The PDK used here is ASAP7 with modified .lib files: the timing, capacitance and power values were changed, while the .lef, .gds and wire RC files are unchanged. All results below are for the modified .lib, and differ from what the original PDK gives.

===== config.mk =====
export PLATFORM = asap7
export DESIGN_NAME = prog_run_ctrl
export DESIGN_NICKNAME = d
export VERILOG_FILES = /design/src/rtl/prog_run_ctrl.sv
export SDC_FILE = /design/constraint.sdc
export NUM_CORES = 1
export LEC_CHECK = 0
export BC_NLDM_LIB_FILES = /design/modified/asap7sc7p5t_AO_RVT_FF_nldm_211120.lib /design/modified/asap7sc7p5t_INVBUF_RVT_FF_nldm_220122.lib /design/modified/asap7sc7p5t_OA_RVT_FF_nldm_211120.lib /design/modified/asap7sc7p5t_SIMPLE_RVT_FF_nldm_211120.lib /design/modified/asap7sc7p5t_SEQ_RVT_FF_nldm_220123.lib
export BUFFER_PORTS_ARGS = -buffer_cell BUFx2_ASAP7_75t_R
export CAP_MARGIN = 20
export CORE_MARGIN = 2
export CORE_UTILIZATION = 47
export CORNER = BC
export DETAILED_ROUTE_END_ITERATION = 7
export PLACE_DENSITY = 0.74
export RECOVER_POWER = 25
export SLEW_MARGIN = 10
export SYNTH_ARGS = -nofsm -noshare
export SYNTH_HDL_FRONTEND = slang
export SYNTH_SLANG_ARGS = --single-unit
export TNS_END_PERCENT = 100

===== constraint.sdc =====
# times in ps, capacitances in fF
create_clock -name clk -period 170 [get_ports clk]
set_clock_uncertainty 5 [all_clocks]
set_input_delay 25.5 -clock clk [delete_from_list [all_inputs] [get_ports clk]]
set_output_delay 25.5 -clock clk [all_outputs]
set_load 5 [all_outputs]

===== src/rtl/prog_run_ctrl.sv =====
// Run sequencer for the X9 core.
// Converts a level req/done handshake into one controlled program run:
// the core is held in reset while idle, gets a one-cycle clean reset (CLR),
// executes while run cycles are counted (RUN), drains in-flight stores with
// execution frozen (DRN), then reports done until req is seen low (FIN).
// Every output comes straight from a flop, so no input reaches an output
// combinationally.
module prog_run_ctrl #(
    parameter int unsigned D       = 12,
    parameter int unsigned CW      = 16,
    parameter int unsigned MAX_CYC = 16'hFFF0,
    parameter int unsigned END_PC  = (1 << D) - 1,
    parameter int unsigned DRAIN   = 2
) (
    input  logic          clk,
    input  logic          reset,
    input  logic          req,
    input  logic [D-1:0]  prog_ctr,
    input  logic          halt_i,
    output logic          core_reset,
    output logic          core_en,
    output logic          busy,
    output logic          done,
    output logic          timeout,
    output logic [CW-1:0] cyc_cnt
);

    // Elaboration-time parameter sanity: the cycle counter must be able to
    // hold MAX_CYC, and the drain counter is four bits wide.
    generate
        if ((MAX_CYC < 1) || (64'(MAX_CYC) > ((64'(1) << CW) - 64'(1)))) begin : g_bad_max_cyc
            $error("prog_run_ctrl: MAX_CYC must satisfy 1 <= MAX_CYC <= 2**CW-1");
        end
        if ((DRAIN < 1) || (DRAIN > 15)) begin : g_bad_drain
            $error("prog_run_ctrl: DRAIN must satisfy 1 <= DRAIN <= 15");
        end
    endgenerate

    localparam logic [D-1:0]  END_PC_V = D'(END_PC);
    localparam logic [CW-1:0] LIMIT_V  = CW'(MAX_CYC - 1);
    localparam logic [3:0]    DRN_LOAD = 4'(DRAIN - 1);

    typedef enum logic [2:0] {
        ST_IDLE = 3'd0,
        ST_CLR  = 3'd1,
        ST_RUN  = 3'd2,
        ST_DRN  = 3'd3,
        ST_FIN  = 3'd4
    } state_t;

    state_t        state_reg, state_next;
    logic          req_q_reg;
    logic          pend_reg, pend_next;
    logic [3:0]    drn_cnt_reg, drn_cnt_next;
    logic [CW-1:0] cyc_cnt_reg, cyc_cnt_next;
    logic          timeout_reg, timeout_next;
    logic          core_reset_reg, core_reset_next;
    logic          core_en_reg, core_en_next;
    logic          busy_reg, busy_next;
    logic          done_reg, done_next;

    logic start;
    logic stop_hit;
    logic limit_hit;

    // A start is a rising edge of req; the edge detector runs in every state.
    assign start     = req & ~req_q_reg;
    assign stop_hit  = halt_i | (prog_ctr == END_PC_V);
    assign limit_hit = (cyc_cnt_reg == LIMIT_V);

    // State register: FSM state, counters, req history and registered outputs.
    always_ff @(posedge clk) begin
        if (reset) begin
            state_reg      <= ST_IDLE;
            req_q_reg      <= 1'b0;
            pend_reg       <= 1'b0;
            drn_cnt_reg    <= 4'd0;
            cyc_cnt_reg    <= '0;
            timeout_reg    <= 1'b0;
            core_reset_reg <= 1'b1;
            core_en_reg    <= 1'b0;
            busy_reg       <= 1'b0;
            done_reg       <= 1'b0;
        end else begin
            state_reg      <= state_next;
            req_q_reg      <= req;
            pend_reg       <= pend_next;
            drn_cnt_reg    <= drn_cnt_next;
            cyc_cnt_reg    <= cyc_cnt_next;
            timeout_reg    <= timeout_next;
            core_reset_reg <= core_reset_next;
            core_en_reg    <= core_en_next;
            busy_reg       <= busy_next;
            done_reg       <= done_next;
        end
    end

    // Next-state logic: sequencing, run-cycle counting and exit priority.
    always_comb begin
        state_next   = state_reg;
        pend_next    = 1'b0;
        drn_cnt_next = drn_cnt_reg;
        cyc_cnt_next = cyc_cnt_reg;
        timeout_next = timeout_reg;
        case (state_reg)
            ST_IDLE: begin
                // pend_reg carries a req rise that arrived on the FIN exit edge
                if (start || pend_reg) begin
                    state_next   = ST_CLR;
                    cyc_cnt_next = '0;
                    timeout_next = 1'b0;
                end
            end
            ST_CLR: begin
                state_next = ST_RUN;
            end
            ST_RUN: begin
                // counted on every RUN edge, the exiting one included
                cyc_cnt_next = cyc_cnt_reg + 1'b1;
                if (stop_hit) begin
                    // halt / end-of-program wins over a coinciding limit
                    state_next   = ST_DRN;
                    drn_cnt_next = DRN_LOAD;
                end else if (limit_hit) begin
                    state_next   = ST_DRN;
                    drn_cnt_next = DRN_LOAD;
                    timeout_next = 1'b1;
                end
            end
            ST_DRN: begin
                if (drn_cnt_reg == 4'd0) begin
                    state_next = ST_FIN;
                end else begin
                    drn_cnt_next = drn_cnt_reg - 4'd1;
                end
            end
            ST_FIN: begin
                if (!req_q_reg) begin
                    state_next = ST_IDLE;
                    pend_next  = start;
                end
            end
            default: begin
                state_next = ST_IDLE;
            end
        endcase
    end

    // Output decode from the upcoming state, so outputs land in flops.
    always_comb begin
        core_reset_next = 1'b1;
        core_en_next    = 1'b0;
        busy_next       = 1'b0;
        done_next       = 1'b0;
        case (state_next)
            ST_CLR: begin
                busy_next = 1'b1;
            end
            ST_RUN: begin
                core_reset_next = 1'b0;
                core_en_next    = 1'b1;
                busy_next       = 1'b1;
            end
            ST_DRN: begin
                core_reset_next = 1'b0;
                busy_next       = 1'b1;
            end
            ST_FIN: begin
                done_next = 1'b1;
            end
            default: begin
                core_reset_next = 1'b1;
            end
        endcase
    end

    assign core_reset = core_reset_reg;
    assign core_en    = core_en_reg;
    assign busy       = busy_reg;
    assign done       = done_reg;
    assign timeout    = timeout_reg;
    assign cyc_cnt    = cyc_cnt_reg;

endmodule


===== asap7_excerpts/config.mk =====
# Excerpt of asap7/config.mk
# A value set with ?= is a default, which the design's own settings replace.
export DONT_USE_CELLS          = *x1p*_ASAP7* *xp*_ASAP7*
export DONT_USE_CELLS          += SDF* ICG*
export MIN_ROUTING_LAYER       ?= M2
export MIN_CLK_ROUTING_LAYER   ?= M4
export MAX_ROUTING_LAYER       ?= M7

===== asap7_excerpts/tech.lef =====
# Excerpt of asap7/lef/asap7_tech_1x_201209.lef
LAYER M1
  TYPE ROUTING ;
  DIRECTION VERTICAL ;
  PITCH 0.036 ;
  WIDTH 0.018 ;
END M1
LAYER M2
  TYPE ROUTING ;
  DIRECTION HORIZONTAL ;
  WIDTH 0.018 ;
  PITCH 0.045 0.036 ;
END M2
LAYER M3
  TYPE ROUTING ;
  DIRECTION VERTICAL ;
  PITCH 0.036 ;
  WIDTH 0.018 ;
END M3
LAYER M4
  TYPE ROUTING ;
  DIRECTION HORIZONTAL ;
  PITCH 0.048 ;
  WIDTH 0.024 ;
END M4
LAYER M5
  TYPE ROUTING ;
  DIRECTION VERTICAL ;
  PITCH 0.048 ;
  WIDTH 0.024 ;
END M5
LAYER M6
  TYPE ROUTING ;
  DIRECTION HORIZONTAL ;
  PITCH 0.064 ;
  WIDTH 0.032 ;
END M6
LAYER M7
  TYPE ROUTING ;
  DIRECTION VERTICAL ;
  PITCH 0.064 ;
  WIDTH 0.032 ;
  TYPE ROUTING ;
  DIRECTION VERTICAL ;
END M7
# Excerpt of asap7/lef/asap7sc7p5t_28_R_1x_220121a.lef
SITE asap7sc7p5t
  CLASS CORE ;
  SIZE 0.054 BY 0.270 ;
END asap7sc7p5t

===== asap7_excerpts/setRC.tcl =====
# Excerpt of asap7/setRC.tcl
# kohm/um and fF/um, for estimates until the routed wires are extracted.
set_layer_rc -layer M2 -resistance 4.62311E-02 -capacitance 1.84542E-01
set_layer_rc -layer M3 -resistance 3.63251E-02 -capacitance 1.53955E-01
set_layer_rc -layer M4 -resistance 2.03083E-02 -capacitance 1.89434E-01
set_layer_rc -layer M5 -resistance 1.93005E-02 -capacitance 1.71593E-01
set_layer_rc -layer M6 -resistance 1.18619E-02 -capacitance 1.76146E-01
set_layer_rc -layer M7 -resistance 1.25311E-02 -capacitance 1.47030E-01
set_wire_rc -signal -resistance 3.23151E-02 -capacitance 1.73323E-01
set_wire_rc -clock -resistance 5.13971E-02 -capacitance 1.44549E-01

===== asap7_excerpts/modified/cells.lib =====
/* Modified .lib (not the original ASAP7 values) */
/* An excerpt, not the whole library; the values are the modified ones that the flow read. It holds,
   for a selection of cell families, the type with the most instances after synthesis (run 1). Some
   cells of the worst setup path after synthesis (run 1) are included. Some of that path's arcs have
   their delay table, with only the index points near the path's slews and loads. Of an arc's
   conditions, only those that set its delay on the path are kept. Further tables are examples, with
   their first few index points only. Units and nominal conditions, the same in each file, are given
   once. Other cells, attributes and tables are omitted. */
/* /design/modified/asap7sc7p5t_AO_RVT_FF_nldm_211120.lib (modified) */
library (asap7sc7p5t_AO_RVT_FF_nldm_211120) {
  delay_model : table_lookup;
  capacitive_load_unit (1,ff);
  leakage_power_unit : "1pW";
  time_unit : "1ps";
  voltage_unit : "1V";
  nom_voltage : 0.77;
  lu_table_template (delay_template_7x7_x1) {
    variable_1 : input_net_transition;
    variable_2 : total_output_net_capacitance;
  }
  power_lut_template (power_template_7x7_x1) {
    variable_1 : input_transition_time;
    variable_2 : total_output_net_capacitance;
  }
  cell (AO21x1_ASAP7_75t_R) {
    area : 0.08748;
    pin (Y) {
      direction : output;
      function : "(A1 * A2) + (B)";
      max_capacitance : 46.08;
      timing () {
        related_pin : "A2";
        timing_sense : positive_unate;
        timing_type : combinational;
        cell_fall (delay_template_7x7_x1) {
          index_1 ("10, 20");
          index_2 ("0.72, 1.44");
          values ( \
            "14.299, 16.3748", \
            "16.7913, 18.8962" \
          );
        }
      }
    }
    pin (A1) {
      direction : input;
      capacitance : 0.582808;
    }
    pin (A2) {
      direction : input;
      capacitance : 0.596123;
    }
    pin (B) {
      direction : input;
      capacitance : 0.596395;
    }
  }
  cell (AO32x1_ASAP7_75t_R) {
    area : 0.11664;
    pin (Y) {
      direction : output;
      function : "(A1 * A2 * A3) + (B1 * B2)";
      max_capacitance : 46.08;
      timing () {
        related_pin : "B2";
        timing_sense : positive_unate;
        timing_type : combinational;
        when : "(A1 * A2 * !A3 * B1)";
        cell_fall (delay_template_7x7_x1) {
          index_1 ("5, 10");
          index_2 ("0.72, 1.44, 2.88");
          values ( \
            "20.1111, 22.4892, 26.4441", \
            "21.4698, 23.8572, 27.8024" \
          );
        }
      }
    }
    pin (A1) {
      direction : input;
      capacitance : 0.522577;
    }
    pin (A2) {
      direction : input;
      capacitance : 0.441553;
    }
    pin (A3) {
      direction : input;
      capacitance : 0.486401;
    }
    pin (B1) {
      direction : input;
      capacitance : 0.456754;
    }
    pin (B2) {
      direction : input;
      capacitance : 0.416504;
    }
  }
  cell (AOI21x1_ASAP7_75t_R) {
    area : 0.11664;
    leakage_power () {
      value : 65.442;
    }
    pin (Y) {
      direction : output;
      function : "(!A1 * !B) + (!A2 * !B)";
      max_capacitance : 23.04;
      internal_power () {
        related_pin : "B";
        when : "(!A1 * !A2)";
        rise_power (power_template_7x7_x1) {
          index_1 ("5, 10, 20");
          index_2 ("0.36, 0.72");
          values ( \
            "0.285824, 0.290032", \
            "0.281014, 0.283349", \
            "0.28475, 0.285585" \
          );
        }
      }
    }
    pin (A1) {
      direction : input;
      capacitance : 1.1654;
    }
    pin (A2) {
      direction : input;
      capacitance : 1.02438;
    }
    pin (B) {
      direction : input;
      capacitance : 1.16712;
    }
  }
}
/* /design/modified/asap7sc7p5t_INVBUF_RVT_FF_nldm_220122.lib (modified) */
library (asap7sc7p5t_INVBUF_RVT_FF_nldm_211120) {
  lu_table_template (delay_template_7x7_x1) {
    variable_1 : input_net_transition;
    variable_2 : total_output_net_capacitance;
  }
  power_lut_template (power_template_7x7_x1) {
    variable_1 : input_transition_time;
    variable_2 : total_output_net_capacitance;
  }
  cell (BUFx2_ASAP7_75t_R) {
    area : 0.0729;
    leakage_power () {
      value : 64.3642;
    }
    pin (Y) {
      direction : output;
      function : "A";
      max_capacitance : 92.16;
      timing () {
        related_pin : "A";
        timing_sense : positive_unate;
        timing_type : combinational;
        cell_rise (delay_template_7x7_x1) {
          index_1 ("5, 10");
          index_2 ("1.44, 2.88, 5.76");
          values ( \
            "16.0413, 18.9322, 24.0586", \
            "17.9688, 20.8524, 25.9819" \
          );
        }
      }
    }
    pin (A) {
      direction : input;
      capacitance : 0.54819;
    }
  }
  cell (INVx1_ASAP7_75t_R) {
    area : 0.04374;
    leakage_power () {
      value : 36.5301;
    }
    pin (Y) {
      direction : output;
      function : "!A";
      max_capacitance : 46.08;
      timing () {
        related_pin : "A";
        timing_sense : negative_unate;
        timing_type : combinational;
        cell_rise (delay_template_7x7_x1) {
          index_1 ("5, 10");
          index_2 ("0.72, 1.44");
          values ( \
            "3.75808, 5.18704", \
            "4.82754, 6.40386" \
          );
        }
      }
      internal_power () {
        related_pin : "A";
        rise_power (power_template_7x7_x1) {
          index_1 ("5, 10");
          index_2 ("0.72, 1.44");
          values ( \
            "0.187337, 0.19294", \
            "0.180373, 0.183745" \
          );
        }
      }
    }
    pin (A) {
      direction : input;
      capacitance : 0.663205;
    }
  }
}
/* /design/modified/asap7sc7p5t_OA_RVT_FF_nldm_211120.lib (modified) */
library (asap7sc7p5t_OA_RVT_FF_nldm_211120) {
  lu_table_template (delay_template_7x7_x1) {
    variable_1 : input_net_transition;
    variable_2 : total_output_net_capacitance;
  }
  cell (OA21x2_ASAP7_75t_R) {
    area : 0.10206;
    leakage_power () {
      value : 105.37;
    }
    pin (Y) {
      direction : output;
      function : "(A1 * B) + (A2 * B)";
      max_capacitance : 92.16;
      timing () {
        related_pin : "A1";
        timing_sense : positive_unate;
        timing_type : combinational;
        cell_rise (delay_template_7x7_x1) {
          index_1 ("5, 10, 20");
          index_2 ("1.44, 2.88, 5.76");
          values ( \
            "13.5709, 15.7666, 19.5278", \
            "14.839, 17.0352, 20.7934", \
            "17.2702, 19.4438, 23.1944" \
          );
        }
      }
    }
    pin (A1) {
      direction : input;
      capacitance : 0.575072;
    }
    pin (A2) {
      direction : input;
      capacitance : 0.603096;
    }
    pin (B) {
      direction : input;
      capacitance : 0.591779;
    }
  }
}
/* /design/modified/asap7sc7p5t_SIMPLE_RVT_FF_nldm_211120.lib (modified) */
library (asap7sc7p5t_SIMPLE_RVT_FF_nldm_250407) {
  lu_table_template (delay_template_7x7) {
    variable_1 : input_net_transition;
    variable_2 : total_output_net_capacitance;
  }
  cell (AND3x1_ASAP7_75t_R) {
    area : 0.08748;
    cell_leakage_power : 42.5583;
    leakage_power () {
      value : 42.5583;
    }
    pin (Y) {
      direction : output;
      function : "(A * B * C)";
      max_capacitance : 46.08;
      timing () {
        related_pin : "A";
        timing_sense : positive_unate;
        timing_type : combinational;
        cell_rise (delay_template_7x7) {
          index_1 ("5, 10");
          index_2 ("0.72, 1.44, 2.88");
          values ( \
            "11.2241, 13.0483, 16.1632", \
            "12.1189, 13.9329, 17.043" \
          );
        }
      }
    }
    pin (A) {
      direction : input;
      capacitance : 0.738254;
    }
    pin (B) {
      direction : input;
      capacitance : 0.692065;
    }
    pin (C) {
      direction : input;
      capacitance : 0.729321;
    }
  }
  cell (NAND2x1_ASAP7_75t_R) {
    area : 0.08748;
    cell_leakage_power : 52.5764;
    leakage_power () {
      value : 52.5764;
    }
    pin (Y) {
      direction : output;
      function : "(!A) + (!B)";
      max_capacitance : 46.08;
      timing () {
        related_pin : "A";
        timing_sense : negative_unate;
        timing_type : combinational;
        cell_rise (delay_template_7x7) {
          index_1 ("5, 10");
          index_2 ("0.72, 1.44, 2.88");
          values ( \
            "9.22838, 11.6111, 16.2427", \
            "11.1788, 13.5758, 18.2389" \
          );
        }
      }
    }
    pin (A) {
      direction : input;
      capacitance : 1.30557;
    }
    pin (B) {
      direction : input;
      capacitance : 1.30747;
    }
  }
  cell (NOR2x1_ASAP7_75t_R) {
    area : 0.08748;
    cell_leakage_power : 37.6158;
    leakage_power () {
      value : 37.6158;
    }
    pin (Y) {
      direction : output;
      function : "(!A * !B)";
      max_capacitance : 46.08;
      timing () {
        related_pin : "A";
        timing_sense : negative_unate;
        timing_type : combinational;
        cell_rise (delay_template_7x7) {
          index_1 ("5, 10, 20");
          index_2 ("0.72, 1.44");
          values ( \
            "6.58985, 8.42458", \
            "7.77353, 9.66682", \
            "9.29849, 11.5558" \
          );
        }
      }
    }
    pin (A) {
      direction : input;
      capacitance : 0.947813;
    }
    pin (B) {
      direction : input;
      capacitance : 0.960645;
    }
  }
  cell (OR3x1_ASAP7_75t_R) {
    area : 0.08748;
    cell_leakage_power : 71.3506;
    leakage_power () {
      value : 71.3506;
    }
    pin (Y) {
      direction : output;
      function : "(A) + (B) + (C)";
      max_capacitance : 46.08;
      timing () {
        related_pin : "C";
        timing_sense : positive_unate;
        timing_type : combinational;
        cell_fall (delay_template_7x7) {
          index_1 ("20, 40");
          index_2 ("0.72, 1.44, 2.88");
          values ( \
            "23.0053, 25.6362, 30.0242", \
            "25.6329, 28.3506, 32.8653" \
          );
        }
      }
    }
    pin (A) {
      direction : input;
      capacitance : 0.562178;
    }
    pin (B) {
      direction : input;
      capacitance : 0.527341;
    }
    pin (C) {
      direction : input;
      capacitance : 0.55579;
    }
  }
  cell (OR4x1_ASAP7_75t_R) {
    area : 0.10206;
    pin (Y) {
      direction : output;
      function : "(A) + (B) + (C) + (D)";
      max_capacitance : 46.08;
      timing () {
        related_pin : "A";
        timing_sense : positive_unate;
        timing_type : combinational;
        cell_fall (delay_template_7x7) {
          index_1 ("20, 40, 80");
          index_2 ("2.88, 5.76, 11.52");
          values ( \
            "34.0029, 42.1663, 56.712", \
            "39.2176, 47.4732, 62.0417", \
            "46.7221, 55.0936, 69.9785" \
          );
        }
      }
      timing () {
        related_pin : "B";
        timing_sense : positive_unate;
        timing_type : combinational;
        cell_fall (delay_template_7x7) {
          index_1 ("5, 10, 20");
          index_2 ("1.44, 2.88");
          values ( \
            "27.4192, 32.2621", \
            "28.3881, 33.2302", \
            "30.5853, 35.4296" \
          );
        }
      }
    }
    pin (A) {
      direction : input;
      capacitance : 0.56496;
    }
    pin (B) {
      direction : input;
      capacitance : 0.527735;
    }
    pin (C) {
      direction : input;
      capacitance : 0.526607;
    }
    pin (D) {
      direction : input;
      capacitance : 0.542181;
    }
  }
}
/* /design/modified/asap7sc7p5t_SEQ_RVT_FF_nldm_220123.lib (modified) */
library (asap7sc7p5t_SEQ_RVT_FF_nldm_220123) {
  lu_table_template (delay_template_7x7) {
    variable_1 : input_net_transition;
    variable_2 : total_output_net_capacitance;
  }
  power_lut_template (passive_power_template_7x1) {
    variable_1 : input_transition_time;
  }
  cell (DFFHQNx1_ASAP7_75t_R) {
    area : 0.2916;
    leakage_power () {
      value : 94.9397;
    }
    pin (QN) {
      direction : output;
      function : "IQN";
      max_capacitance : 46.08;
      timing () {
        related_pin : "CLK";
        timing_sense : non_unate;
        timing_type : rising_edge;
        cell_fall (delay_template_7x7) {
          index_1 ("5, 10");
          index_2 ("2.88, 5.76");
          values ( \
            "47.3847, 57.4851", \
            "49.1283, 59.2276" \
          );
        }
      }
    }
    pin (CLK) {
      direction : input;
      capacitance : 0.631632;
      internal_power () {
        when : "(!D * !QN)";
        fall_power (passive_power_template_7x1) {
          index_1 ("5, 10");
          values ( \
            "0.788333, 0.78197" \
          );
        }
      }
    }
    pin (D) {
      direction : input;
      capacitance : 0.751833;
    }
    ff (IQN,IQNN) {
      clocked_on : "CLK";
      next_state : "!D";
    }
  }
}

Results with the modified .lib:
## After elaboration in Yosys (flattened, before gate mapping)

Index checks and enable logic that the tools add are counted.

- Add/subtract/negate cells: 2
- Multipliers: 0
- Div/mod/pow operators: 0
- Order comparisons: 0
- Equal/unequal tests: 15
- Shifts and indexed selects: 0
- Mux-type cells: 20
- Bitwise gates (word level): 4
- Reduce and logical (&&, ||, !) cells: 11

Operator list:

| cell | count |
|---|---|
| case mux 16 bit (2 select lines) | 1 |
| adder 16 x 1 -> 16 bit, second input constant | 1 |
| == test 16 bit, second input constant | 1 |
| two-way mux 16 bit | 1 |
| two-way mux 3 bit | 5 |
| case mux 3 bit (5 select lines) | 1 |
| == test 12 bit, second input constant | 1 |
| == test 3 x 2 -> 1 bit, second input constant | 4 |
| two-way mux 4 bit | 3 |
| != test 2 bit, second input constant | 4 |
| case mux 4 bit (2 select lines) | 1 |
| two-way mux 1 bit | 7 |
| == test 3 x 1 -> 1 bit, second input constant | 2 |
| == test 3 bit, second input constant | 2 |
| OR reduction 3 bit | 2 |
| zero test 4 bit | 1 |
| AND reduction 4 bit | 1 |
| nonzero test 2 bit | 2 |
| subtractor 4 x 1 -> 4 bit, second input constant | 1 |
| zero test 3 bit | 1 |
| != test 3 bit, second input constant | 1 |
| AND reduction 3 bit | 1 |
| NOT 1 bit | 2 |
| case mux 1 bit (2 select lines) | 1 |
| 5 further kinds | 5 |

- Flip-flop bits (word level): 30
- Bits in latches: 0
- RAM bits: 0
- ROM bits: 0
- Word-level logic and storage cells: 62
- Memories: 0

## Longest topological paths before layout

Gate-level depths: netlist (run 1).

- Depth after elaboration: 8
- Depth in mapped cells: 6

## Least setup slack after synthesis (run 1)

No wires, ideal clock.

- Path kind: reg-to-reg
- Start point: reg cyc_cnt_reg[0] (netlist: cyc_cnt[0])
- End point: reg drn_cnt_reg[2]
- Setup time: 10.8 ps
- Arrival: 175.5 ps
- Data required time: 154.2 ps
- Path slack: -21.3 ps
- Cell stages (with the launch flop): 6
- Path buffers: 0
- Period minus slack after synthesis: 191.3 ps
- Path through: DFFHQNx1 OR4x1 OR3x1 OR4x1 AO21x1 AO32x1

- Word-level cells in the longest chain between the ends: 3

RTL lines:

| what | RTL line | text |
|---|---|---|
| start: declaration | 55 | `logic [CW-1:0] cyc_cnt_reg, cyc_cnt_next;` |
| start signal: assignment | 89 | `cyc_cnt_reg <= cyc_cnt_next;` |
| == test 16 bit | 69 | `assign limit_hit = (cyc_cnt_reg == LIMIT_V);` |
| != test 3 bit (no source line) | n/a |  |
| AND reduction 3 bit (no source line) | n/a |  |
| end signal: assignment | 88 | `drn_cnt_reg <= drn_cnt_next;` |
| end: declaration | 54 | `logic [3:0] drn_cnt_reg, drn_cnt_next;` |

No other way between the ends.
A chain may end at the register's enable or synchronous reset.

## Worst setup path in the final report (run 1)

- Start point: reg cyc_cnt_reg[2] (netlist: cyc_cnt[2])
- End point: reg drn_cnt_reg[0]

Same word-level chain as after synthesis.

## Use of the excerpt's cells after synthesis (run 1)

Cells by type:

| library cell | count | total area (um^2) |
|---|---|---|
| INVx1 | 31 | 1.356 |
| DFFHQNx1 | 29 | 8.456 |
| NAND2x1 | 13 | 1.137 |
| NOR2x1 | 13 | 1.137 |
| AND3x1 | 12 | 1.050 |
| OR3x1 | 12 | 1.050 |
| AOI21x1 | 10 | 1.166 |
| OR4x1 | 7 | 0.714 |
| OA21x2 | 6 | 0.612 |
| AO21x1 | 4 | 0.350 |
| AO32x1 | 3 | 0.350 |
| BUFx2 | 3 | 0.219 |
| other types (16) | 35 | 4.228 |
| all cells | 178 | 21.826 |

## Worst setup path after synthesis (run 1), arc by arc

No wires, ideal clock.

- Path kind: reg-to-reg
- Launch clock arrival: 0.0 ps

Arcs:

| library cell | pins | edges | input slew (ps) | fanout | load (fF) | arc delay (ps) |
|---|---|---|---|---|---|---|
| DFFHQNx1 | CLK->QN | rise->fall | 0.0 | 5 | 3.61 | 48.2 |
| OR4x1 | A->Y | fall->fall | 32.1 | 4 | 2.94 | 37.3 |
| OR3x1 | C->Y | fall->fall | 22.0 | 2 | 1.09 | 24.6 |
| OR4x1 | B->Y | fall->fall | 11.3 | 3 | 1.84 | 30.0 |
| AO21x1 | A2->Y | fall->fall | 16.1 | 1 | 0.41 | 14.9 |
| AO32x1 | B2->Y | fall->fall | 5.6 | 1 | 0.75 | 20.4 |

- Arrival: 175.5 ps
- Data required time: 154.2 ps
- Path slack: -21.3 ps

Results with the modified .lib:
==> out/qor.tcl, run 1 <==
set qor(status) {finished with violations}
set qor(failed_checks) {setup timing}
set qor(grt_max_degree) 19
set qor(post_route_cells_drive_above_1_share_pct) 52.33
set qor(wl_per_cell_um) 1.792
set qor(vdd.ir_drop.worst_mv) 4.733
set qor(antenna_cells) 0
set qor(layout.cell_area.non_filler_sq_um) 33.32
set qor(clock_path_buffers) 2
set qor(largest_register_ff_count) 16
set qor(core_area_sq_um) 43.74
set qor(cts.clk_slew.worst_paths_ps) 31
set qor(numClockSinks) 29
set qor(synth_comb_area_leader) {simple AND/OR/NAND/NOR gates}
set qor(rr_startpoint) {cyc_cnt[2]}
set qor(cp_data_required_time_ps) 199
set qor(grt_setup_unrepaired) {yes}
set qor(max_freq_ghz) 5.231
set qor(min_period_over_period_pct) 112.5
set qor(timing_worst_setup_path_type) {flop to flop}
set qor(cts_buffers) 5
set qor(synth_compound_area_share_pct) 17.17
set qor(static-leakage-power_nw) 19.79
set qor(endpoint_kind) {flop}
set qor(yosys_warnings) 1
set qor(postSynthRegisterBits) 29
set qor(netlist.area_leader.share_pct) 38.74
set qor(synthSimpleGateAreaFrac_pct) 34.80
set qor(die-height_um) 10.81
set qor(worstMarginPinSlew_ps) 53.31
set qor(worst_hold_path_type) {primary input to flop}
set qor(arrival_ps) 220
set qor(startpoint) {cyc_cnt[2]}
set qor(max_cap_violations) 0
set qor(finalSetupViolations) 32
set qor(final_hold_viol_count) 0
set qor(route.vias.total) 2035
set qor(ctsRootBufferMaster) {BUFx2_ASAP7_75t_R}
set qor(critical_path.cell_chain) {OR4x1, OR3x1, OR4x1, AND2x2, AOI211x1}
set qor(finalMaxSlewViolations) 0
set qor(globalRoute.totalOverflow) 0
set qor(htreeDepth) 2
set qor(netlist_top_cells_area) {DFFHQNx1_ASAP7_75t_R (39%), INVx1_ASAP7_75t_R (6.2%), AOI21x1_ASAP7_75t_R (5.3%)}
set qor(finalCriticalPeriod_ps) 191.2
set qor(setup_slack_after_layout_ps) -21.18
set qor(syn_area_sq_um) 21.83
set qor(synth_cell_types) 28
set qor(grt.total_usage_pct) 5.970
set qor(first_pass_iters) 5
set qor(dp_slack_ps) -18.41
set qor(placed_cells) 288
set qor(finalWeightedCongestion) 0.5494
set qor(timing.max_slew.rel_slack_pct) 83.34
set qor(timing.critical_path.mode_cell) {OR4x1_ASAP7_75t_R}
set qor(syn2layout_area_growth_pct) 52.64
set qor(synth.largest_area_cell) {DFFHQNx1_ASAP7_75t_R}
set qor(number_of_cell_instances_on_the_worst_register_to_register_path) 5
set qor(tns_ps) -277.6
set qor(avgSynthCellArea_sq_um) 0.1226
set qor(synth_xor_xnor_area_share_pct) 0
set qor(drt-vias-per-instance) 6.223
set qor(ys_seq_area_share_pct) 38.74
set qor(synth_adder_area_share_pct) 0
set qor(detail_route.drc_violations) 0
set qor(worst_setup_path_endpoint) {drn_cnt_reg[0]}
set qor(nets_in_the_synthesized_netlist) 194
set qor(reg2reg_setup_slack_ps) -21
set qor(starting_density_of_the_core_pct) 49.90
set qor(die_x_um) 10.81
set qor(ios) 37
set qor(cp-start-kind) {flop}
set qor(critical-path-max-stage-delay_ps) 49
set qor(final_wl_um) 586
set qor(finalHoldWorstSlack_ps) 5.874
set qor(power_per_cell_area_nw_per_um2) 17880
set qor(postSynthCellCount) 178
set qor(clk_latency_ps) 48
set qor(route.antenna.remaining_nets) 0
set qor(hpwlAfterDp_um) 410.9
set qor(total_die_area_sq_um) 116.9
set qor(placement.io_buffers) 36
set qor(crit_fanout) 4
set qor(r2r_end) {drn_cnt_reg[0]}
set qor(cp_slowest_cell) {DFFHQNx1_ASAP7_75t_R}
set qor(grt_first_pass_wirelength_um) 879
set qor(placed_area_sq_um) 28.36
set qor(final_cells) 327
set qor(drt_iter0_drc) 35
set qor(grt_pass1_vias) 1948
set qor(nNetsFinal) 294
set qor(floorplan.rows) 24
set qor(tritoncts_clock_tree) {built}
[cells in the mapped netlist]
library cell / instances
BUFx4_ASAP7_75t_R: 1
BUFx6f_ASAP7_75t_R: 2
NAND2x1_ASAP7_75t_R: 13
AOI211x1_ASAP7_75t_R: 4
AOI21x1_ASAP7_75t_R: 10
OA22x2_ASAP7_75t_R: 1
AND4x1_ASAP7_75t_R: 7
AO32x1_ASAP7_75t_R: 3
INVx2_ASAP7_75t_R: 1
OR2x2_ASAP7_75t_R: 2
AND2x2_ASAP7_75t_R: 4
AND5x1_ASAP7_75t_R: 3
BUFx2_ASAP7_75t_R: 3
AO221x1_ASAP7_75t_R: 1
INVx1_ASAP7_75t_R: 31
OR3x2_ASAP7_75t_R: 2
OR4x1_ASAP7_75t_R: 7
AO21x1_ASAP7_75t_R: 4
OR5x1_ASAP7_75t_R: 2
NAND3x1_ASAP7_75t_R: 1
OA21x2_ASAP7_75t_R: 6
NOR2x1_ASAP7_75t_R: 13
OR3x1_ASAP7_75t_R: 12
AND3x1_ASAP7_75t_R: 12
NOR3x1_ASAP7_75t_R: 2
OA211x2_ASAP7_75t_R: 1
DFFHQNx1_ASAP7_75t_R: 29
AO221x2_ASAP7_75t_R: 1
[power by group]
group / internal, W / switching, W / total (W)
clock: 0.0000727 / 0.000108 / 0.000180
combinational: 0.0000673 / 0.0000530 / 0.000120
sequential: 0.000289 / 0.00000603 / 0.000295
[cell families (layout without fill, tap and decap cells)]
kind of cell | after synthesis | count (layout)
simple gates | 80 | 80
buf+inv | 38 | 139
compound gates | 31 | 31
flops | 29 | 29
[cell usage in the layout, fill, tap and decap left out, types with 10 or more instances in the layout]
| cell | count |
|---|---|
| NAND2x1_ASAP7_75t_R | 11 |
| NOR2x1_ASAP7_75t_R | 13 |
| BUFx2_ASAP7_75t_R | 29 |
| BUFx6f_ASAP7_75t_R | 22 |
| BUFx3_ASAP7_75t_R | 54 |
| AND3x1_ASAP7_75t_R | 11 |
| AOI21x1_ASAP7_75t_R | 10 |
| OR3x1_ASAP7_75t_R | 12 |
| DFFHQNx1_ASAP7_75t_R | 27 |
| INVx1_ASAP7_75t_R | 16 |
| INVx2_ASAP7_75t_R | 15 |
[timing repair]
action,in CTS,in global routing
pin swaps,14,3
gates resized for setup,63,9
endpoints found under the setup margin,38,39
endpoints found under the hold margin,6,0
setup buffers,18,9
hold buffers,5,0
[how the worst min path moves through the flow]
stage | start | endpoint | slack, ps | cells after the start
CTS | halt_i | timeout | 5 | 4
global route | halt_i | timeout | 5 | 4
finish | halt_i | timeout | 6 | 4
detailed placement | req | req_q_reg | 36 | 2
floorplan | req | req_q_reg | 19 | 1
global placement | req | req_q_reg | 36 | 2
[through the flow]
step,power (W),utilization [%]
finish,0.0005957,76.17
global route,0.0006077,76.17
CTS,0.0005924,74.10
detailed placement,0.0004109,64.83
global placement,0.0004100,64.83
floorplan,0.0003707,-
[worst max-delay path: cells and delay by family (launching register included)]
kind,cells,cell delay [ps]
flops,1,49
compound gates,1,11
simple gates,4,110
[routing by layer]
metal / vias up / GRT usage, % / wire length (um) / share of wire [%]
M5: 0 / 1.638 / 18 / 3.1
M3: 119 / 12.60 / 299 / 51
M6: 0 / 0 / 0 / 0
M4: 24 / 3.397 / 66 / 11
M2: 1078 / 11.26 / 201 / 34
M1: 814 / - / - / -
M7: - / 0 / 0 / 0
[area by class of cell]
| type | instances | area (sq um) |
|---|---|---|
| Clock inverter | 2 | 0.1458 |
| Tap cell | 48 | 1.400 |
| Clock buffer | 6 | 0.4520 |
| Multi-Input combinational cell | 111 | 11.59 |
| Sequential cell | 29 | 8.486 |
| Inverter | 32 | 1.648 |
| Fill cell | 207 | 10.42 |
| Timing Repair Buffer | 99 | 9.594 |
No activity file was read; power rests on OpenSTA's default activity.
==> run 2, diff against run 1 <==
--- a/config.mk
+++ b/config.mk
@@ -12,7 +12,7 @@
 export CORE_UTILIZATION = 47
 export CORNER = BC
 export DETAILED_ROUTE_END_ITERATION = 7
-export PLACE_DENSITY = 0.74
+export PLACE_DENSITY = 0.72
 export RECOVER_POWER = 25
 export SLEW_MARGIN = 10
 export SYNTH_ARGS = -nofsm -noshare
==> constraint.sdc (replaced) <==
# times in ps, capacitances in fF
create_clock -name clk -period 240 [get_ports clk]
set_clock_uncertainty 5 [all_clocks]
set_input_delay 36 -clock clk [delete_from_list [all_inputs] [get_ports clk]]
set_output_delay 36 -clock clk [all_outputs]
set_load 5 [all_outputs]
Results with the modified .lib:
==> run 2 against run 1 <==
- the flow now finishes without violations
- sequential share of layout area rose by 6.7 points
- global-route usage is 1.0 points lower
- sequential cell count did not move
- clock power shrank 16%
- total power down 30%
- cell count is 18% lower
- critical endpoint is now cyc_cnt[0]
==> out/qor.tcl, run 2 (synthesis gave the netlist of run 1 again) <==
set qor(critical_path.cell_chain) {NAND2x1, AOI211x1, OR2x2, OA21x2, NOR2x1} ;# was OR4x1, OR3x1, OR4x1, AND2x2, AOI211x1
set qor(cp-start-kind) {flop} ;# unchanged
set qor(grt_max_degree) 17 ;# was 19
set qor(vdd.ir_drop.worst_mv) 3.282 ;# was 4.733 mV
set qor(ios) 37 ;# unchanged
set qor(syn2layout_area_growth_pct) 20.44 ;# was 52.64%
set qor(hpwlAfterDp_um) 364.5 ;# was 410.9 um
set qor(num-fill-cells) 247 ;# was 207
set qor(starting_density_of_the_core_pct) 49.90 ;# unchanged
set qor(worstMarginPinSlew_ps) 116.0 ;# was 53.31 ps
set qor(drt_iter0_drc) 63 ;# was 35
set qor(htreeDepth) 2 ;# unchanged
set qor(power_per_cell_area_nw_per_um2) 15870 ;# was 17880 nW/um^2
set qor(finalSetupViolations) 0 ;# was 32
set qor(die_x_um) 10.81 ;# unchanged
set qor(crit_fanout) 16 ;# was 4
set qor(finalMaxSlewViolations) 0 ;# unchanged
set qor(tns_ps) 0 ;# was -277.6 ps
set qor(most_used_cells_in_the_layout_excluding_fill_and_tap_cells) {BUFx2_ASAP7_75t_R (43), INVx1_ASAP7_75t_R (31), DFFHQNx1_ASAP7_75t_R (29), NAND2x1_ASAP7_75t_R (13), NOR2x1_ASAP7_75t_R (13)} ;# was BUFx3_ASAP7_75t_R (54), BUFx2_ASAP7_75t_R (29), DFFHQNx1_ASAP7_75t_R (27), BUFx6f_ASAP7_75t_R (22), INVx1_ASAP7_75t_R (16)
set qor(final_wl_um) 452 ;# was 586 um
set qor(wl_per_cell_um) 1.687 ;# was 1.792 um
set qor(antenna_cells) 0 ;# unchanged
set qor(clock_path_buffers) 2 ;# unchanged
set qor(die-height_um) 10.81 ;# unchanged
set qor(cts_buffers) 5 ;# unchanged
set qor(finalCriticalPeriod_ps) 203.6 ;# was 191.2 ps
set qor(total_die_area_sq_um) 116.9 ;# unchanged
set qor(endpoint_kind) {flop} ;# unchanged
set qor(grt_pass1_vias) 1607 ;# was 1948
set qor(max_cap_violations) 0 ;# unchanged
set qor(final_cells) 268 ;# was 327
set qor(core_area_sq_um) 43.74 ;# unchanged
set qor(numClockSinks) 29 ;# unchanged
set qor(status) {finished, final reports clean} ;# was finished with violations
set qor(cp_data_required_time_ps) 272 ;# was 199 ps
set qor(largest_register_ff_count) 16 ;# unchanged
set qor(multi_input_area_sq_um) 11.34 ;# was 11.59 sq um
set qor(final_hold_viol_count) 0 ;# unchanged
set qor(nNetsFinal) 235 ;# was 294
set qor(finalWeightedCongestion) 0.5097 ;# was 0.5494
set qor(cts_setup_buffers) 0 ;# was 18
set qor(grt_first_pass_wirelength_um) 737 ;# was 879 um
set qor(cts.clk_slew.worst_paths_ps) 31 ;# about the same
set qor(route.antenna.remaining_nets) 0 ;# unchanged
set qor(first_pass_iters) 4 ;# was 5
set qor(static-leakage-power_nw) 11.71 ;# was 19.79 nW
set qor(floorplan.rows) 24 ;# unchanged
set qor(ctsRootBufferMaster) {BUFx2_ASAP7_75t_R} ;# unchanged
set qor(placed_cells) 259 ;# was 288
set qor(arrival_ps) 236 ;# was 220 ps
set qor(grt_setup_unrepaired) {no} ;# was yes
set qor(tritoncts_clock_tree) {built} ;# unchanged
set qor(clk_latency_ps) 48 ;# about the same
set qor(layout_commonest_cell) {BUFx2_ASAP7_75t_R} ;# was BUFx3_ASAP7_75t_R
set qor(min_period_over_period_pct) 84.85 ;# was 112.5%
set qor(area_used_by_sequential_logic_in_the_layout_sq_um) 8.456 ;# was 8.486 sq um
set qor(post_cts_resize_count) 0 ;# was 63
set qor(detail_route.drc_violations) 0 ;# unchanged
set qor(route.vias.total) 1662 ;# was 2035
set qor(worst_hold_path_type) {primary input to flop} ;# unchanged
set qor(timing.max_slew.rel_slack_pct) 63.75 ;# was 83.34%
set qor(drt-vias-per-instance) 6.201 ;# was 6.223
set qor(max_freq_ghz) 4.911 ;# was 5.231 GHz
set qor(critical-path-max-stage-delay_ps) 57 ;# was 49 ps
set qor(grt.total_usage_pct) 4.967 ;# was 5.970%
set qor(globalRoute.totalOverflow) 0 ;# unchanged
set qor(placement.io_buffers) 36 ;# unchanged
set qor(post_route_cells_drive_above_1_share_pct) 30.00 ;# was 52.33%
set qor(cp_slowest_cell) {AOI211x1_ASAP7_75t_R} ;# was DFFHQNx1_ASAP7_75t_R
set qor(timing_worst_setup_path_type) {flop to flop} ;# unchanged
[run 2: layout make-up]
| class | instances | area share [%] |
|---|---|---|
| Clock buffer | 7 | 2.496 |
| Clock inverter | 1 | 0.2773 |
| Inverter | 32 | 5.380 |
| Multi-Input combinational cell | 111 | 43.15 |
| Sequential cell | 29 | 32.17 |
| Tap cell | 48 | 5.324 |
| Timing Repair Buffer | 40 | 11.20 |
[run 2: path summary, 6_finish.rpt]
path	startpoint	endpoint	slack, ps	depth (start not counted)
worst max-delay path	req_q_reg	cyc_cnt[0]	36	5
worst max register to register	req_q_reg	cyc_cnt[0]	36	5
worst min-delay path	halt_i	timeout	2	3
worst min register to register	req_q_reg	pend_reg	42	1
[run 2: timing repair]
item / 4_1_cts / 5_1_grt
hold buffers: 1 / 0
endpoints found under the setup margin: 0 / 0
hold endpoints to repair: 1 / 0
[run 2: report_power, final]
| group | switching (W) | internal [W] |
|---|---|---|
| Combinational | 0.0000310 | 0.0000260 |
| Clock | 0.0000760 | 0.0000754 |
| Sequential | 0.00000447 | 0.000204 |
| Total | 0.000112 | 0.000306 |
[run 2: routing by layer]
layer | routed length [um] | vias up | share of wire [%] | global-route usage, %
M5 | 11 | 0 | 2.4 | 1.383
M6 | 0 | 0 | 0 | 0
M2 | 182 | 861 | 40 | 10.31
M3 | 192 | 90 | 42 | 9.057
M7 | 0 | - | 0 | 0
M1 | - | 696 | - | -
M4 | 66 | 15 | 15 | 3.609
[run 2: through the flow]
step                      setup WS [ps]   power, W  cell area (sq um)  hold WS (ps)  utilization, %
after global routing              28.19  0.0004261              26.29        0.2395           60.10
after floorplan                   48.74  0.0002611              21.83         29.85               -
after global placement            39.41  0.0002730              25.50         38.65           58.30
after CTS                         36.82  0.0004182              26.30        0.4395           60.13
after detailed placement          36.63  0.0002735              25.50         40.16           58.30
final                             36.36  0.0004171              26.29         1.673           60.10
[run 2: worst max-delay path, delay by kind of cell (launching register included)]
kind,cells,cell delay [ps]
AOI/OAI and AO/OA,2,72
DFF,1,54
and+or+nand+nor,3,58
==> run 3, diff against run 2 <==
==> constraint.sdc (replaced) <==
# times in ps, capacitances in fF
create_clock -name clk -period 205 [get_ports clk]
set_clock_uncertainty 5 [all_clocks]
set_input_delay 30.75 -clock clk [delete_from_list [all_inputs] [get_ports clk]]
set_output_delay 30.75 -clock clk [all_outputs]
set_load 5 [all_outputs]
Results with the modified .lib:
==> run 3 against run 2 <==
- fmax rose by 2.8%
- highest routed layer unchanged
- critical path type unchanged
- critical path depth stayed put
- worst hold slack improved by 9.6 ps
- first-iteration DRC count decreased by 65%
- routed wire length up 5.8%
- count of clock-buffer cells in the layout shrank 1
- combinational power up 28%
- global-route usage up 0.22 points
==> out/qor.tcl, run 3 (synthesis gave the netlist of run 1 again) <==
set qor(critical-path-max-stage-delay_ps) 63 ;# was 57 ps
set qor(reg2reg_setup_slack_ps) 7 ;# was 36 ps
set qor(dp_slack_ps) 10.88 ;# was 36.63 ps
set qor(grt_max_degree) 21 ;# was 17
set qor(finalSetupViolations) 0 ;# unchanged
set qor(tns_ps) 0 ;# unchanged
set qor(crit_fanout) 8 ;# was 16
set qor(tritoncts_clock_tree) {built} ;# unchanged
set qor(largest_register_ff_count) 16 ;# unchanged
set qor(vdd.ir_drop.worst_mv) 3.777 ;# was 3.282 mV
set qor(most_used_cells_in_the_layout_excluding_fill_and_tap_cells) {BUFx2_ASAP7_75t_R (45), INVx1_ASAP7_75t_R (31), DFFHQNx1_ASAP7_75t_R (29), NAND2x1_ASAP7_75t_R (13), NOR2x1_ASAP7_75t_R (13)} ;# was BUFx2_ASAP7_75t_R (43), INVx1_ASAP7_75t_R (31), DFFHQNx1_ASAP7_75t_R (29), NAND2x1_ASAP7_75t_R (13), NOR2x1_ASAP7_75t_R (13)
set qor(max_cap_violations) 0 ;# unchanged
set qor(detail_route.drc_violations) 0 ;# unchanged
set qor(timing.max_slew.rel_slack_pct) 77.78 ;# was 63.75%
set qor(startpoint_of_the_lowest_slack_hold_path) {halt_i} ;# unchanged
set qor(grt.total_usage_pct) 5.182 ;# was 4.967%
set qor(ios) 37 ;# unchanged
set qor(num-fill-cells) 248 ;# was 247
set qor(layout_commonest_cell) {BUFx2_ASAP7_75t_R} ;# unchanged
set qor(cts_setup_buffers) 0 ;# unchanged
set qor(die-height_um) 10.81 ;# unchanged
set qor(finalCriticalPeriod_ps) 198.1 ;# was 203.6 ps
set qor(cts_buffers) 5 ;# unchanged
set qor(grt_pass1_vias) 1675 ;# was 1607
set qor(clock_path_buffers) 2 ;# unchanged
set qor(placed_area_sq_um) 26.11 ;# was 25.50 sq um
set qor(die_x_um) 10.81 ;# unchanged
set qor(core_area_sq_um) 43.74 ;# unchanged
set qor(endpoint_kind) {flop} ;# unchanged
set qor(wl_per_cell_um) 1.719 ;# was 1.687 um
set qor(p_clk_share_pct) 31.6 ;# was 36.3%
set qor(rr_startpoint) {state_reg[1]} ;# was req_q_reg
set qor(whs_endpoint) {timeout} ;# unchanged
set qor(route.vias.total) 1712 ;# was 1662
set qor(r2r_end) {cyc_cnt[15]} ;# was cyc_cnt[0]
set qor(finalMaxSlewViolations) 0 ;# unchanged
set qor(max_freq_ghz) 5.047 ;# was 4.911 GHz
set qor(final_wl_um) 478 ;# was 452 um
set qor(globalRoute.totalOverflow) 0 ;# unchanged
set qor(cp-start-kind) {flop} ;# unchanged
set qor(min_period_over_period_pct) 96.65 ;# was 84.85%
set qor(worst_hold_path_type) {primary input to flop} ;# unchanged
set qor(htreeDepth) 2 ;# unchanged
set qor(total_die_area_sq_um) 116.9 ;# unchanged
set qor(grt_setup_unrepaired) {no} ;# unchanged
set qor(nNetsFinal) 245 ;# was 235
set qor(numClockSinks) 29 ;# unchanged
set qor(cp_slowest_cell) {DFFHQNx1_ASAP7_75t_R} ;# was AOI211x1_ASAP7_75t_R
set qor(final_util_pct) 61.73 ;# was 60.10%
set qor(hpwlAfterDp_um) 389.4 ;# was 364.5 um
set qor(power_per_cell_area_nw_per_um2) 17180 ;# was 15870 nW/um^2
set qor(clk_latency_ps) 48 ;# about the same
set qor(power.switching_w) 0.0001294 ;# was 0.0001115 W
set qor(drt_iter0_drc) 22 ;# was 63
set qor(grt_first_pass_wirelength_um) 764 ;# was 737 um
set qor(worstMarginPinSlew_ps) 71.11 ;# was 116.0 ps
set qor(drt-vias-per-instance) 6.158 ;# was 6.201
set qor(syn2layout_area_growth_pct) 23.72 ;# was 20.44%
set qor(power_switching_share_pct) 27.90 ;# was 26.73%
set qor(total_power_w) 0.0004639 ;# was 0.0004171 W
set qor(post_route_cells_drive_above_1_share_pct) 33.04 ;# was 30.00%
set qor(starting_density_of_the_core_pct) 49.90 ;# unchanged
set qor(cp_data_required_time_ps) 233 ;# was 272 ps
set qor(layout.cell_area.non_filler_sq_um) 27.00 ;# was 26.29 sq um
set qor(power.share.sequential_pct) 52.7 ;# was 50.0%
set qor(number_of_cell_instances_on_the_worst_register_to_register_path) 5 ;# unchanged
set qor(internal_power_summed_over_all_cells_w) 0.0003345 ;# was 0.0003056 W
set qor(status) {finished, final reports clean} ;# unchanged
set qor(setup_slack_after_layout_ps) 6.870 ;# was 36.36 ps
set qor(final_hold_viol_count) 0 ;# unchanged
set qor(combPwrFrac_pct) 15.7 ;# was 13.7%
set qor(cts.clk_slew.worst_paths_ps) 29 ;# was 31 ps
set qor(route.antenna.remaining_nets) 0 ;# unchanged
set qor(first_pass_iters) 4 ;# unchanged
set qor(antenna_cells) 0 ;# unchanged
set qor(arrival_ps) 226 ;# was 236 ps
set qor(critical_path.cell_chain) {NAND2x1, AOI211x1, BUFx3, OR3x1, AOI21x1} ;# was NAND2x1, AOI211x1, OR2x2, OA21x2, NOR2x1
set qor(ctsRootBufferMaster) {BUFx2_ASAP7_75t_R} ;# unchanged
set qor(static-leakage-power_nw) 12.41 ;# was 11.71 nW
set qor(finalWeightedCongestion) 0.5281 ;# was 0.5097
set qor(placement.io_buffers) 36 ;# unchanged
set qor(timing_worst_setup_path_type) {flop to flop} ;# unchanged
set qor(hold_depth) 4 ;# was 3
set qor(floorplan.rows) 24 ;# unchanged
[run 3: changes by cell type in the layout (fill, tap and decap cells not counted), sizes merged]
| cell | delta |
|---|---|
| BUF | +9 |
| INV | +1 |
[run 3: final cells by class]
type,count,area (sq um),area share (%)
Clock buffer,6,0.4520,1.674
Tap cell,48,1.400,5.184
Timing Repair Buffer,50,3.791,14.04
Clock inverter,2,0.1458,0.5400
Inverter,32,1.414,5.238
Multi-Input combinational cell,111,11.34,42.01
Sequential cell,29,8.456,31.32
[run 3: worst max-delay path, delay by kind of cell, from the launching register on]
family	cells	cell delay, ps
and+or+nand+nor	2	53
AOI/OAI and AO/OA	2	29
buffers and inverters	1	32
DFF	1	63
[run 3: repair_timing]
item / 4_1_cts / 5_1_grt
gates resized for setup: 0 / 0
endpoints found under the hold margin: 5 / 0
hold buffers: 4 / 0
[run 3: stage by stage]
step           cells  hold slack (ps)
2_1_floorplan    178            24.60
3_3_place_gp     266            40.70
3_5_place_dp     266            40.48
4_1_cts          278            9.687
5_1_grt          278            9.535
6_report         278            11.25
[run 3: layer usage]
metal	up-vias	track usage, %	wire length, um
M1	716	-	-
M2	865	10.70	181
M3	114	9.759	213
M4	17	3.574	71
M5	0	1.274	12
M6	0	0	0
M7	-	0	0
[run 3: how the worst max path moves through the flow]
stage | end | slack (ps) | from
detailed placement | drn_cnt_reg[2] | 11 | cyc_cnt[1]
finish | cyc_cnt[15] | 7 | state_reg[1]
floorplan | drn_cnt_reg[2] | 14 | cyc_cnt[0]
CTS | cyc_cnt[15] | 7 | state_reg[1]
global route | cyc_cnt[15] | 0.3 | state_reg[1]
global placement | drn_cnt_reg[1] | 14 | cyc_cnt[1]
[run 3: power by group through the flow]
stage          clock network [W]  registers [W]  logic (W)
3_3_place_gp                   0       0.000254  0.0000702
6_report                0.000147       0.000245  0.0000727
3_5_place_dp                   0       0.000254  0.0000708
2_1_floorplan                  0       0.000253  0.0000530
4_1_cts                 0.000149       0.000245  0.0000730
5_1_grt                 0.000154       0.000245  0.0000754
